`src/rtl/frame_reader_pkg.sv`:
```
// Shared video constants: screen geometry, zoom encodings, default background colour.
package frame_reader_pkg;

    localparam int unsigned SCREEN_W = 640;
    localparam int unsigned SCREEN_H = 480;
    localparam int unsigned COORD_W  = 10;
    localparam int unsigned ADDR_W   = 15;
    localparam int unsigned PIX_W    = 8;

    typedef enum logic [1:0] {
        ZOOM_X1   = 2'd0,
        ZOOM_X2   = 2'd1,
        ZOOM_X4   = 2'd2,
        ZOOM_RSVD = 2'd3
    } zoom_e;

    localparam logic [PIX_W-1:0] BG_COLOR_DEFAULT = 8'h00;

endpackage

```
`src/rtl/delay_line.sv`:
```
// Parameterised shift-register delay with asynchronous clear.
module delay_line #(
    parameter int unsigned WIDTH = 1,
    parameter int unsigned DEPTH = 2
) (
    input  logic             clock,
    input  logic             reset,
    input  logic [WIDTH-1:0] din,
    output logic [WIDTH-1:0] dout
);

    logic [WIDTH-1:0] stages [DEPTH];

    // Shift din through DEPTH registers; reset empties the line.
    always_ff @(posedge clock or negedge reset) begin
        if (!reset) begin
            for (int i = 0; i < int'(DEPTH); i++) begin
                stages[i] <= '0;
            end
        end else begin
            stages[0] <= din;
            for (int i = 1; i < int'(DEPTH); i++) begin
                stages[i] <= stages[i-1];
            end
        end
    end

    assign dout = stages[DEPTH-1];

endmodule

```
`src/rtl/frame_reader.sv`:
```
// Centred, zoomable image window: maps screen coordinates to image-RAM fetches
// and aligns returned pixel data with the VGA colour output.
module frame_reader
    import frame_reader_pkg::*;
#(
    parameter int unsigned      IMG_W    = 160,
    parameter int unsigned      IMG_H    = 120,
    parameter int unsigned      MEM_LAT  = 2,
    parameter logic [PIX_W-1:0] BG_COLOR = BG_COLOR_DEFAULT
) (
    input  logic                 clock,
    input  logic                 reset,
    input  logic [COORD_W-1:0]   next_x,
    input  logic [COORD_W-1:0]   next_y,
    input  logic                 blank,
    input  logic                 vsync,
    input  logic [1:0]           zoom_sel,
    output logic [ADDR_W-1:0]    mem_addr,
    output logic                 mem_rd,
    input  logic [PIX_W-1:0]     mem_rdata,
    output logic [PIX_W-1:0]     color_out,
    output logic                 zoom_err
);

    localparam int unsigned BND_W = COORD_W + 1;

    // Window origin for each zoom level (image centred on screen).
    localparam int unsigned X0_Z0 = (SCREEN_W - IMG_W) / 2;
    localparam int unsigned X0_Z1 = (SCREEN_W - 2 * IMG_W) / 2;
    localparam int unsigned X0_Z2 = (SCREEN_W - 4 * IMG_W) / 2;
    localparam int unsigned Y0_Z0 = (SCREEN_H - IMG_H) / 2;
    localparam int unsigned Y0_Z1 = (SCREEN_H - 2 * IMG_H) / 2;
    localparam int unsigned Y0_Z2 = (SCREEN_H - 4 * IMG_H) / 2;

    localparam logic [ADDR_W-1:0] IMG_W_BITS = ADDR_W'(IMG_W);
    localparam logic [ADDR_W-1:0] ADDR_MAX   = ADDR_W'(IMG_W * IMG_H - 1);

    // Row base sy*IMG_W as a shift-add over the constant's set bits.
    function automatic logic [ADDR_W-1:0] row_base(input logic [COORD_W-1:0] sy);
        logic [ADDR_W-1:0] acc;
        acc = '0;
        for (int i = 0; i < int'(ADDR_W); i++) begin
            if (IMG_W_BITS[i]) begin
                acc = acc + (ADDR_W'(sy) << i);
            end
        end
        return acc;
    endfunction

    zoom_e              z;
    logic               vsync_q;
    logic               vsync_fall_c;
    logic [1:0]         zshift_c;
    logic [BND_W-1:0]   x_lo_c, x_hi_c, y_lo_c, y_hi_c;
    logic [BND_W-1:0]   px_c, py_c, dx_c, dy_c;
    logic [COORD_W-1:0] sx_c, sy_c;
    logic               in_win_c;
    logic [ADDR_W-1:0]  addr_c;
    logic               flag_d;

    assign vsync_fall_c = vsync_q & ~vsync;

    // Previous-cycle vsync for falling-edge detection.
    always_ff @(posedge clock or negedge reset) begin
        if (!reset) begin
            vsync_q <= 1'b1;
        end else begin
            vsync_q <= vsync;
        end
    end

    // Latch the requested zoom once per frame; reserved code falls back to x1.
    always_ff @(posedge clock or negedge reset) begin
        if (!reset) begin
            z        <= ZOOM_X1;
            zoom_err <= 1'b0;
        end else if (vsync_fall_c) begin
            if (zoom_e'(zoom_sel) == ZOOM_RSVD) begin
                z        <= ZOOM_X1;
                zoom_err <= 1'b1;
            end else begin
                z        <= zoom_e'(zoom_sel);
                zoom_err <= 1'b0;
            end
        end
    end

    // Window bounds (inclusive) and source coordinates for the active zoom.
    always_comb begin
        zshift_c = 2'd0;
        x_lo_c   = BND_W'(X0_Z0);
        x_hi_c   = BND_W'(X0_Z0 + IMG_W - 1);
        y_lo_c   = BND_W'(Y0_Z0);
        y_hi_c   = BND_W'(Y0_Z0 + IMG_H - 1);
        case (z)
            ZOOM_X2: begin
                zshift_c = 2'd1;
                x_lo_c   = BND_W'(X0_Z1);
                x_hi_c   = BND_W'(X0_Z1 + 2 * IMG_W - 1);
                y_lo_c   = BND_W'(Y0_Z1);
                y_hi_c   = BND_W'(Y0_Z1 + 2 * IMG_H - 1);
            end
            ZOOM_X4: begin
                zshift_c = 2'd2;
                x_lo_c   = BND_W'(X0_Z2);
                x_hi_c   = BND_W'(X0_Z2 + 4 * IMG_W - 1);
                y_lo_c   = BND_W'(Y0_Z2);
                y_hi_c   = BND_W'(Y0_Z2 + 4 * IMG_H - 1);
            end
            default: ;
        endcase

        px_c = BND_W'(next_x);
        py_c = BND_W'(next_y);
        in_win_c = blank
                 && (px_c >= x_lo_c) && (px_c <= x_hi_c)
                 && (py_c >= y_lo_c) && (py_c <= y_hi_c);

        dx_c = px_c - x_lo_c;
        dy_c = py_c - y_lo_c;
        sx_c = COORD_W'(dx_c >> zshift_c);
        sy_c = COORD_W'(dy_c >> zshift_c);

        addr_c = row_base(sy_c) + ADDR_W'(sx_c);
        if (addr_c > ADDR_MAX) begin
            addr_c = ADDR_MAX;
        end
    end

    // Stage 1: issue the RAM fetch; address holds when no fetch is made.
    always_ff @(posedge clock or negedge reset) begin
        if (!reset) begin
            mem_addr <= '0;
            mem_rd   <= 1'b0;
        end else begin
            mem_rd <= in_win_c;
            if (in_win_c) begin
                mem_addr <= addr_c;
            end
        end
    end

    // In-window flag travels alongside the RAM read latency.
    delay_line #(
        .WIDTH (1),
        .DEPTH (MEM_LAT)
    ) u_flag_dly (
        .clock (clock),
        .reset (reset),
        .din   (mem_rd),
        .dout  (flag_d)
    );

    // Output colour: RAM data inside the window, background elsewhere.
    always_ff @(posedge clock or negedge reset) begin
        if (!reset) begin
            color_out <= BG_COLOR;
        end else begin
            color_out <= flag_d ? mem_rdata : BG_COLOR;
        end
    end

endmodule

```
`config.mk`:
```
export PLATFORM = ihp-sg13g2
export DESIGN_NAME = frame_reader
export DESIGN_NICKNAME = d
export VERILOG_FILES = /design/src/rtl/frame_reader_pkg.sv /design/src/rtl/delay_line.sv /design/src/rtl/frame_reader.sv
export SDC_FILE = /design/constraint.sdc
export NUM_CORES = 1
export LEC_CHECK = 0
export ABC_AREA = 1
export BUFFER_PORTS_ARGS = -buffer_cell sg13g2_buf_2
export CAP_MARGIN = 20
export CORE_MARGIN = 20
export CORE_UTILIZATION = 55
export DETAILED_ROUTE_END_ITERATION = 8
export PLACE_DENSITY = 0.81
export SLEW_MARGIN = 15
export SYNTH_ARGS = -nofsm -noshare
export SYNTH_HDL_FRONTEND = slang
export SYNTH_SLANG_ARGS = --single-unit
export TNS_END_PERCENT = 50
```
`constraint.sdc`:
```
create_clock -name clock -period 4.6 [get_ports clock]
set_input_delay 0.69 -clock clock [delete_from_list [all_inputs] [get_ports clock]]
set_output_delay 0.69 -clock clock [all_outputs]
set_load 0.03 [all_outputs]
```
# After elaboration in Yosys (flattened, before gate mapping)
# Index checks and enable logic that the tools add are counted.
op_classes:
  add_sub_neg: 4
  n_mul: 0
  div_mod_pow: 0
  order_cmp: 5
  n_eq_ne: 3
  shift: 2
  n_mux: 9
  bitwise: 2
  reduce_logical: 4
op_table:
  columns: ["op", "n"]
  rows:
  - ["one-hot mux 8 bit (2 select lines)", 3]
  - ["greater-or-equal comparator 10 x 11 -> 1 bit", 2]
  - ["less-or-equal comparator 10 x 11 -> 1 bit", 2]
  - ["right shift 11 x 2 -> 10 bit", 2]
  - ["subtractor 10 x 11 -> 11 bit", 2]
  - ["one-hot mux 10 bit (2 select lines)", 1]
  - ["adder 15 x 10 -> 15 bit", 1]
  - ["adder 15 bit", 1]
  - ["> comparator 15 bit (second input constant)", 1]
  - ["2-to-1 mux 15 bit", 1]
  - ["2-to-1 mux 8 bit", 1]
  - ["equality test 2 bit (second input constant)", 2]
  - ["logical AND 1 bit", 4]
  - ["one-hot mux 2 bit (2 select lines)", 1]
  - ["equality test 2 x 1 -> 1 bit (second input constant)", 1]
  - ["2-to-1 mux 2 bit", 1]
  - ["bitwise AND 1 bit", 1]
  - ["2-to-1 mux 1 bit", 1]
  - ["NOT 1 bit", 1]
totals:
  ff_bits: 30
  latchBits: 0
  ram_bits: 0
  mem_bits_ro: 0
  memories: 0

# Depth between registers and ports, before layout
# Gate-level depths: netlist of the first run.
logic_depth:
  ltp_word: 8
  ltp_mapped: 32

# Hierarchy
# Synthesis of the first run repeated with hierarchy kept, for this count alone.
unflattened:
  hier_cells: 323
  area_unflattened_um2: 4165.6
modules_own_cells:
  columns: ["mod", "n_inst", "cells_per_inst", "area_per_inst_um2", "seq_area_each_um2"]
  rows:
  - ["frame_reader", 1, 321, 4067.6, 1371.7]
  - ["delay_line", 1, 2, 98.0, 98.0]

# Least setup slack after synthesis of the first run
# No wires, ideal clock.
synth_path:
  path_kind: "input-to-reg"
  from: "in next_y[3]"
  to: "reg mem_addr[14]"
  setup_time_ps: 118
  arrival_ps: 2473
  t_required_ps: 4482
  setup_slack_ps: 2008
  stages: 26
  n_path_buf: 0
  cell_sequence: "inv_1 -> xnor2_1 -> nand2_1 -> o21ai_1 -> nand2_1 -> a21oi_1 -> o21ai_1 -> xnor2_1 -> nand2_1 -> nand3_1 -> nand2_2 -> xnor2_1 -> xnor2_1 -> nand2_1 -> nand2_2 -> nand2_1 -> nand2_2 -> nand2_2 -> nand2_2 -> nand2_1 -> nand2_2 -> nand2_2 -> nand2_1 -> nand2_1 -> nand3_1 -> nand2_1"
synth_between:
  elab_chain_cells: 6
  elab_cells_between_ends: 10
synth_rtl:
  columns: ["element", "line", "rtl"]
  rows:
  - ["from (decl)", "frame_reader.sv:14", "input logic [COORD_W-1:0] next_y,"]
  - ["subtractor 10 x 11 -> 11 bit", "frame_reader.sv:120", "dy_c = py_c - y_lo_c;"]
  - ["right shift 11 x 2 -> 10 bit", "frame_reader.sv:122", "sy_c = COORD_W'(dy_c >> zshift_c);"]
  - ["adder 15 bit", "frame_reader.sv:44", "acc = acc + (ADDR_W'(sy) << i);"]
  - ["adder 15 x 10 -> 15 bit", "frame_reader.sv:124", "addr_c = row_base(sy_c) + ADDR_W'(sx_c);"]
  - ["> comparator 15 bit", "frame_reader.sv:125", "if (addr_c > ADDR_MAX) begin"]
  - ["2-to-1 mux 15 bit", "frame_reader.sv:125", null]
  - ["to (signal assigned)", "frame_reader.sv:138", "mem_addr <= addr_c;"]
  - ["to (decl)", "frame_reader.sv:18", "output logic [ADDR_W-1:0] mem_addr,"]
# Parallel ways exist; a longest one is shown, timed or not.
# A chain may end at the register's enable or synchronous reset.

# Worst setup path in the final report of the first run
layout_path:
  from: "reg z[1]"
  to: "reg mem_addr[14]"
layout_between:
  elab_chain_cells: 8
  elab_cells_between_ends: 23
layout_rtl:
  columns: ["element", "line", "rtl"]
  rows:
  - ["from (decl)", "frame_reader.sv:50", "zoom_e z;"]
  - ["from (signal assigned)", "frame_reader.sv:82", "z <= zoom_e'(zoom_sel);"]
  - ["equality test 2 bit / equality test 2 x 1 -> 1 bit (equally long branches)", "frame_reader.sv:95", "case (z)"]
  - ["one-hot mux 8 bit (2 select lines)", "frame_reader.sv:95", null]
  - ["subtractor 10 x 11 -> 11 bit", "frame_reader.sv:120", null]
  - ["right shift 11 x 2 -> 10 bit", "frame_reader.sv:122", null]
  - ["adder 15 bit", "frame_reader.sv:44", null]
  - ["adder 15 x 10 -> 15 bit", "frame_reader.sv:124", null]
  - ["> comparator 15 bit", "frame_reader.sv:125", null]
  - ["2-to-1 mux 15 bit", "frame_reader.sv:125", null]
# Parallel ways exist; a longest one is shown, timed or not.

==> flow_summary.yaml, run 1 <==
worst_setup_path:
  rr_worst_depth: 28
  endpoint_kind: "register"
  cp.arrival_ns: 2.96
  crit_path_max_incr_delay_ns: 0.21
  startpoint_type: "register"
  r2r-start: "z[1]$_DFFE_PN0P_"
  rrSetupSlack_ns: 1.74
  cp_slowest_cell: "dfrbpq_1"
  worstPathMaxFanout: 8
  worstSetupPathType: "reg -> reg"
  required_ns: 4.70
  r2r_end: "mem_addr[14]$_DFFE_PN0P_"
  critPathTopFamily: "simple AND/OR/NAND/NOR gates"
  critical_path_buf_inv_count: 4
synth:
  netlist_top_cells_count: "57 x nand2_1, 39 x inv_1, 30 x dfrbpq_1, 30 x xnor2_1"
  syn-cell-area_um2: 4166
  synth_top_area_share_pct: 35.28
  yosys.area.top_type: "dfrbpq_1"
  ys_warn_count: 1
  ys_seq_area_share_pct: 35.28
  synth.most_common_cell: "nand2_1"
  syn_area_per_cell_um2: 12.90
  synth_cells: 323
  synthFlopType: "dfrbpq_1"
  netlist_top_cells_area: "dfrbpq_1 35%, xnor2_1 10%, nand2_1 9.9%"
  syn-num-nets: 357
  synthDistinctLibCells: 23
  ys_ff_latch: 30
grt:
  grt_max_degree: 9
  antenna_found_initial: 0
  gr-total-overflow: 0
  grt_first_pass_wirelength_mm: 12.93
  first_global_vias: 2204
  grt_usage_pct: 7.084
clocking:
  cts_hold_buf: 0
  cts_made_buffers: 9
  cts_resized: 0
  cts_tree: "done"
  h-tree-depth: 3
  cts.sinks: 30
  root_buffer: "buf_4"
  clkLatencyLatePin_ns: 0.22
  cts.clk_slew.worst_paths_ns: 0.04
  cts_setup_buffers: 0
  ctsLongestPathBuffers: 2
final_layout:
  fillCellCount: 373
  fin_util_pct: 67.68
  syn_to_final_growth_pct: 16.72
  num-nets-final: 435
  fin_area_um2: 4863
  drive_gt1_share_pct: 21.45
  antenna_cells: 0
placed_design:
  dp_hpwl_mm: 6.683
  portBuffers: 58
  place_area_um2: 4721
  place.gp.congestion: 0.5038
sta:
  hold_violations: 0
  final-max-slew-violation-count: 0
  fmax_mhz: 349.5
  rsz0062_at_grt: "no"
  tightest_slew_ns: 0.3622
  setup_viol: 0
  drv_fanout: 0
  period_needed_ns: 2.861
  hold_slack_ns: 0.1986
  clock_skew_ns: 0.003141
  fin_tns_setup_ns: 0
  finalCritPeriodShare_pct: 62.20
  relSlewSlack_pct: 85.55
hold_path:
  hold_end: "u_flag_dly.dout$_DFF_PN0_"
  holdPathStages: 0
  worstHoldStart: "u_flag_dly.stages[1]$_DFF_PN0_"
  holdCritPathClass: "reg -> reg"
floorplanning:
  core.rowCount: 22
  start_util_pct: 57.98
  die_h_um: 127.0
  core_area_um2: 7185
  die_area_um2: 16140
  dieWidth_um: 127.0
  boundaryPins: 59
  tap_cells: 0
run_status:
  status: "complete, no violations"
drt:
  vias: 2227
  routed_wl_mm: 7.986
  drtIter0Drc: 151
  wl_per_cell_um: 19.92
  firstDrtPassIters: 4
  ant_nets: 0
  drc: 0
  vias_per_cell: 5.554
pwr:
  ir_drop_mv: 2.912
  total_power_mw: 1.143
  p_leak_nw: 173.8
  powerDensity_nw_per_um2: 235.1
run:
  cap_violations: 0
-- stage by stage --
step | setup WS [ns] | std cells
after floorplan | 2.008 | 323
after global placement | 1.781 | 390
after detailed placement | 1.680 | 390
after CTS | 1.795 | 401
after global routing | 1.462 | 401
final | 1.739 | 401
-- area by class of cell --
| cell class | count | area, µm² | area share (%) |
|---|---|---|---|
| clock buffers | 9 | 130.6 | 2.687 |
| clock inverters | 2 | 10.89 | 0.2239 |
| inverters | 41 | 226.8 | 4.664 |
| multi-input cells | 244 | 2375 | 48.84 |
| flip-flops and latches | 30 | 1470 | 30.22 |
| repair buffers | 75 | 649.6 | 13.36 |
-- power breakdown --
part,switching [mW],internal [mW]
Combinational,0.327,0.217
Sequential,0.0215,0.446
Clock,0.0592,0.0726
Total,0.408,0.735
-- how the worst max path moves through the flow --
stage	end	slack (ns)	cells after the start	startpoint
after global placement	mem_addr[14]$_DFFE_PN0P_	1.78	27	next_y[3]
after floorplan	mem_addr[14]$_DFFE_PN0P_	2.01	26	next_y[3]
after global routing	mem_addr[14]$_DFFE_PN0P_	1.46	28	z[1]$_DFFE_PN0P_
final	mem_addr[14]$_DFFE_PN0P_	1.74	28	z[1]$_DFFE_PN0P_
after detailed placement	mem_addr[14]$_DFFE_PN0P_	1.68	26	next_x[4]
after CTS	mem_addr[14]$_DFFE_PN0P_	1.80	31	z[1]$_DFFE_PN0P_
-- logic make-up (layout without fill, tap and decap cells) --
| group | count (synthesis) | after routing | synth area share, % |
|---|---|---|---|
| compound gates | 63 | 63 | 14.45 |
| xor+xnor | 36 | 36 | 12.54 |
| buf+inv | 49 | 127 | 7.710 |
| flops | 30 | 30 | 35.28 |
| mux | 5 | 5 | 2.178 |
| simple gates | 140 | 140 | 27.83 |
-- metal layers --
layer   track usage (%)  wire length, µm
Metal5                0                0
Metal4          0.05933              277
Metal3            11.10             3583
Metal2            18.07             4125
-- cells in the final DEF (no fill, tap or decap), types with 16 or more instances in the layout --
master / n
xnor2_1: 30
nor2_1: 27
dfrbpq_1: 30
nand2_1: 57
nand2_2: 16
o21ai_1: 25
buf_1: 17
nand3_1: 16
a21oi_1: 27
buf_2: 58
inv_1: 41
-- sequential cells by signal (all words and copies together), names as in the netlist --
signal and flops:
color_out 8, vsync_q 1, zoom_err 1, mem_addr 15
mem_rd 1, u_flag_dly.stages 1, u_flag_dly.dout 1, z 2
Note: power is estimated with default switching activity, not from simulation.
==> run 2, diff against run 1 <==
--- a/config.mk
+++ b/config.mk
@@ -9,9 +9,9 @@
 export BUFFER_PORTS_ARGS = -buffer_cell sg13g2_buf_2
 export CAP_MARGIN = 20
 export CORE_MARGIN = 20
-export CORE_UTILIZATION = 55
+export CORE_UTILIZATION = 50
 export DETAILED_ROUTE_END_ITERATION = 8
-export PLACE_DENSITY = 0.81
+export PLACE_DENSITY = 0.78
 export SLEW_MARGIN = 15
 export SYNTH_ARGS = -nofsm -noshare
 export SYNTH_HDL_FRONTEND = slang
==> constraint.sdc (replaced) <==
create_clock -name clock -period 2.6 [get_ports clock]
set_input_delay 0.39 -clock clock [delete_from_list [all_inputs] [get_ports clock]]
set_output_delay 0.39 -clock clock [all_outputs]
set_load 0.03 [all_outputs]
==> flow_summary.yaml, run 2 (synthesized netlist as in run 1, its figures left out) <==
worst_setup_path:
  r2r_end: "mem_addr[13]$_DFFE_PN0P_"
  cp_slowest_cell: "dfrbpq_2"
  rr_worst_depth: 26
  cp-startpoint: "z[0]$_DFFE_PN0P_"
  worstSetupPathType: "reg -> reg"
  rrSetupSlack_ns: 0.13
  worstPathMaxFanout: 6
  required_ns: 2.69
  crit_path_max_incr_delay_ns: 0.21
  endpoint_kind: "register"
  r2r-start: "z[0]$_DFFE_PN0P_"
  crit_top_cell: "nand2_2"
  cp.arrival_ns: 2.56
  startpoint_type: "register"
final_layout:
  antenna_cells: 0
  layout_commonest_cell: "buf_2"
  fin_util_pct: 65.54
  fin_area_um2: 5169
  layout.cells.non_filler: 428
  layout_common_cells: "61 x buf_2, 45 x nand2_1, 41 x buf_1, 39 x inv_1, 30 x xnor2_1"
  top_regs: "mem_addr (15), color_out (8), z (2)"
  num-nets-final: 462
  fillCellCount: 434
  syn_to_final_growth_pct: 24.09
  largest_reg_flops: 15
  drive_gt1_share_pct: 26.87
  top_register: "mem_addr"
hold_path:
  holdCritPathClass: "reg -> reg"
  holdPathStages: 0
  hold_end: "u_flag_dly.dout$_DFF_PN0_"
  worstHoldStart: "u_flag_dly.stages[1]$_DFF_PN0_"
clocking:
  root_buffer: "buf_4"
  cts_tree: "done"
  h-tree-depth: 3
  cts.clk_slew.worst_paths_ns: 0.04
  ctsLongestPathBuffers: 2
  cts.sinks: 30
  cts_hold_buf: 0
  cts_made_buffers: 9
  clkLatencyLatePin_ns: 0.22
drt:
  drc: 0
  routed_wl_mm: 8.331
  ant_nets: 0
  wl_per_cell_um: 19.46
  firstDrtPassIters: 4
  vias: 2310
  drtIter0Drc: 101
  vias_per_cell: 5.397
floorplanning:
  boundaryPins: 59
  start_util_pct: 52.82
  core.rowCount: 23
  core_area_um2: 7887
  tap_cells: 0
  dieWidth_um: 131.3
  die_area_um2: 17230
  die_h_um: 131.3
sta:
  hold_violations: 0
  setup_slack_ns: 0.1320
  period_needed_ns: 2.468
  relSlewSlack_pct: 86.24
  hold_slack_ns: 0.1949
  tightest_slew_ns: 0.3450
  fin_tns_setup_ns: 0
  final-max-slew-violation-count: 0
  clock_skew_ns: 0.002357
  rsz0062_at_grt: "yes"
  fmax_mhz: 405.2
  setup_viol: 0
  finalCritPeriodShare_pct: 94.92
  drv_fanout: 0
pwr:
  p_sw_mw: 0.7648
  p_int_mw: 1.359
  swShare_pct: 36.00
  clock_power_share_pct: 11.1
  ir_drop_mv: 2.592
  share_comb_of_total_power_pct: 49.9
  total_power_mw: 2.124
  powerDensity_nw_per_um2: 411.0
  p_leak_nw: 197.2
  seq_power_share_pct: 39.1
grt:
  grt_usage_pct: 6.397
  gr-total-overflow: 0
  antenna_found_initial: 0
  first_global_vias: 2262
  grt_max_degree: 9
  grt_first_pass_wirelength_mm: 12.67
placed_design:
  place_ws_ns: 0.002921
  place_area_um2: 4739
  place.gp.congestion: 0.5309
  dp_cells: 392
  portBuffers: 58
  dp_hpwl_mm: 6.496
run_status:
  status: "complete, no violations"
run:
  cap_violations: 0
-- run 2: cell types whose count changed in the layout (fill, tap and decap cells not counted), sizes merged --
| cell | change |
|---|---|
| buf | +27 |
-- run 2: cell type report --
class | instances | area [µm²] | share of cell area [%]
Clock buffer | 9 | 130.6 | 2.527
Clock inverter | 2 | 10.89 | 0.2106
Inverter | 41 | 237.7 | 4.598
Multi-Input combinational cell | 244 | 2466 | 47.70
Sequential cell | 30 | 1473 | 28.50
Timing Repair Buffer | 102 | 851.0 | 16.46
-- run 2: routing by layer --
metal / wire [µm] / global-route usage [%]
Metal5: 0 / 0
Metal4: 177 / 0
Metal3: 3709 / 10.74
Metal2: 4444 / 15.41
-- run 2: what timing repair did --
action / in CTS / in global routing
setup buffers: 0 / 25
endpoints found under the setup margin: 1 / 4
resized for setup: 1 / 28
pin swaps: 0 / 23
-- run 2: worst max-delay path, delay by kind of cell, from the launching register on --
family	cells	cell delay, ns
flops	1	0.21
simple gates	15	1.00
xor+xnor	2	0.22
buf+inv	4	0.35
compound gates	5	0.56
-- run 2: power by group through the flow --
stage / Combinational (mW) / Clock, mW / Sequential [mW]
final: 1.06 / 0.235 / 0.830
after global routing: 1.17 / 0.260 / 0.840
after CTS: 0.950 / 0.240 / 0.830
after detailed placement: 0.948 / 0 / 0.835
after global placement: 0.934 / 0 / 0.832
after floorplan: 0.620 / 0 / 0.937
-- run 2: how the worst max path moves through the flow --
stage / endpoint / slack, ns / depth (start not counted)
2_1_floorplan: mem_addr[14]$_DFFE_PN0P_ / 0.31 / 26
3_3_place_gp: mem_addr[14]$_DFFE_PN0P_ / 0.07 / 26
3_5_place_dp: mem_addr[14]$_DFFE_PN0P_ / 0.003 / 26
4_1_cts: mem_addr[14]$_DFFE_PN0P_ / 0.03 / 26
5_1_grt: mem_addr[14]$_DFFE_PN0P_ / -0.08 / 28
6_report: mem_addr[13]$_DFFE_PN0P_ / 0.13 / 26
==> run 3, diff against run 2 <==
--- a/config.mk
+++ b/config.mk
@@ -15,5 +15,6 @@
 export SLEW_MARGIN = 15
 export SYNTH_ARGS = -nofsm -noshare
 export SYNTH_HDL_FRONTEND = slang
+export SYNTH_HIERARCHICAL = 1
 export SYNTH_SLANG_ARGS = --single-unit
 export TNS_END_PERCENT = 50
==> flow_summary.yaml, run 3 <==
run_status:
  status: "complete, no violations"
sta:
  hold_slack_ns: 0.1949
  period_needed_ns: 2.453
  tightest_slew_ns: 0.3592
  final-max-slew-violation-count: 0
  setup_slack_ns: 0.1469
  relSlewSlack_pct: 85.67
  fmax_mhz: 407.7
  clock_skew_ns: 0.002876
  drv_fanout: 0
  finalCritPeriodShare_pct: 94.35
  hold_violations: 0
  setup_viol: 0
  fin_tns_setup_ns: 0
hold_path:
  holdPathStages: 0
  worstHoldStart: "u_flag_dly/stages[1]$_DFF_PN0_"
  hold_end: "u_flag_dly/dout$_DFF_PN0_"
  holdCritPathClass: "reg -> reg"
worst_setup_path:
  critical_path_buf_inv_count: 3
  cp_slowest_cell: "dfrbpq_2"
  worstPathMaxFanout: 6
  cp.arrival_ns: 2.56
  rr_worst_depth: 29
  r2r_end: "mem_addr[14]$_DFFE_PN0P_"
  rrSetupSlack_ns: 0.15
  endpoint_kind: "register"
  worstSetupPathType: "reg -> reg"
  startpoint_type: "register"
  crit_path_max_incr_delay_ns: 0.21
  required_ns: 2.70
  crit_top_cell: "nand2_2"
  critPathTopFamily: "simple AND/OR/NAND/NOR gates"
  r2r-start: "z[0]$_DFFE_PN0P_"
  cp-startpoint: "z[0]$_DFFE_PN0P_"
synth:
  ys_ff_latch: 30
  ys_seq_area_share_pct: 35.28
  synthDistinctLibCells: 23
  synthFlopType: "dfrbpq_1"
  synth.most_common_cell: "nand2_1"
  synth_top_area_share_pct: 35.28
  synth_cells: 323
  syn_area_per_cell_um2: 12.90
  syn-cell-area_um2: 4166
  yosys.area.top_type: "dfrbpq_1"
  netlist_top_cells_area: "dfrbpq_1 35%, xnor2_1 10%, nand2_1 9.9%"
  ys_warn_count: 4
  netlist_top_cells_count: "57 x nand2_1, 39 x inv_1, 30 x dfrbpq_1, 30 x xnor2_1"
  syn-num-nets: 357
placed_design:
  dp_hpwl_mm: 6.462
  place_area_um2: 4757
  place.gp.congestion: 0.5154
  place_ws_ns: 0.02464
  portBuffers: 58
pwr:
  powerDensity_nw_per_um2: 413.1
  total_power_mw: 2.117
  ir_drop_mv: 3.392
  p_leak_nw: 198.5
drt:
  wl_metal3_mm: 3.618
  drtIter0Drc: 140
  wl_per_cell_um: 19.43
  firstDrtPassIters: 4
  drt-metal2-wl_mm: 4.469
  wl_metal4_um: 208
  vias_per_cell: 5.445
  vias: 2325
  drc: 0
  ant_nets: 0
  routed_wl_mm: 8.296
floorplanning:
  die_h_um: 131.3
  core.rowCount: 23
  boundaryPins: 59
  start_util_pct: 52.82
  dieWidth_um: 131.3
  tap_cells: 0
  core_area_um2: 7887
  die_area_um2: 17230
final_layout:
  layout_commonest_cell: "buf_2"
  fin_area_um2: 5124
  top_regs: "mem_addr (15), color_out (8), z (2)"
  drive_gt1_share_pct: 24.59
  antenna_cells: 0
  top_register: "mem_addr"
  largest_reg_flops: 15
  layout_common_cells: "60 x buf_2, 51 x nand2_1, 41 x buf_1, 40 x inv_1, 30 x xnor2_1"
  num-nets-final: 461
  syn_to_final_growth_pct: 23.00
clocking:
  clkLatencyLatePin_ns: 0.21
  root_buffer: "buf_4"
  cts_tree: "done"
  cts_hold_buf: 0
  h-tree-depth: 3
  cts_made_buffers: 9
  cts.sinks: 30
  cts.clk_slew.worst_paths_ns: 0.04
  ctsLongestPathBuffers: 2
run:
  cap_violations: 0
grt:
  grt_first_pass_wirelength_mm: 12.72
  first_global_vias: 2232
  grt_max_degree: 9
  grt_usage_pct: 6.397
  antenna_found_initial: 0
  gr-total-overflow: 0
## run 3: cell count changes in the layout (fill, tap and decap cells not counted), sizes merged
| cell | previous run | this run |
|---|---|---|
| buf | 111 | 110 |
## run 3: worst max path at each step
stage | to | cells after the start
floorplan | mem_addr[14]$_DFFE_PN0P_ | 26
global placement | mem_addr[14]$_DFFE_PN0P_ | 24
detailed placement | mem_addr[14]$_DFFE_PN0P_ | 27
CTS | mem_addr[14]$_DFFE_PN0P_ | 28
global route | mem_addr[14]$_DFFE_PN0P_ | 29
finish | mem_addr[14]$_DFFE_PN0P_ | 29
## run 3: what timing repair did
| item | in CTS | in global routing |
|---|---|---|
| setup endpoints to repair | 0 | 3 |
| gates resized for setup | 0 | 18 |
| setup buffers | 0 | 21 |
## run 3: report_power, final
part | switching [mW] | internal, mW
combinational | 0.615 | 0.441
sequential | 0.0376 | 0.789
clock | 0.105 | 0.128
## run 3: per-stage QoR
step	util (%)	instances
finish	64.96	427
global route	64.96	427
CTS	62.11	406
detailed placement	60.32	395
global placement	60.32	395
floorplan	-	323
## run 3: cell type report
| cell class | count | area [µm²] |
|---|---|---|
| Multi-Input combinational cell | 244 | 2439 |
| Inverter | 41 | 228.6 |
| Clock buffer | 9 | 130.6 |
| Clock inverter | 2 | 10.89 |
| Timing Repair Buffer | 101 | 841.9 |
| Fill cell | 428 | 2763 |
| Sequential cell | 30 | 1473 |
## run 3: cells by family (layout without fill, tap and decap cells)
| group | after synthesis | after routing | synth area share (%) |
|---|---|---|---|
| XOR/XNOR | 36 | 36 | 12.54 |
| buffers and inverters | 49 | 153 | 7.710 |
| multiplexers | 5 | 5 | 2.178 |
| AO/OA/AOI/OAI | 63 | 63 | 14.45 |
| AND/OR/NAND/NOR | 140 | 140 | 27.83 |
| flip-flops | 30 | 30 | 35.28 |
## run 3: metal layers
metal / GRT usage (%) / vias to the layer above / part of all wire [%]
Metal3: 10.59 / 40 / 44
Metal5: 0 / - / 0
Metal2: 15.60 / 1009 / 54
Metal1: - / 1276 / -
Metal4: 0 / 0 / 2.5
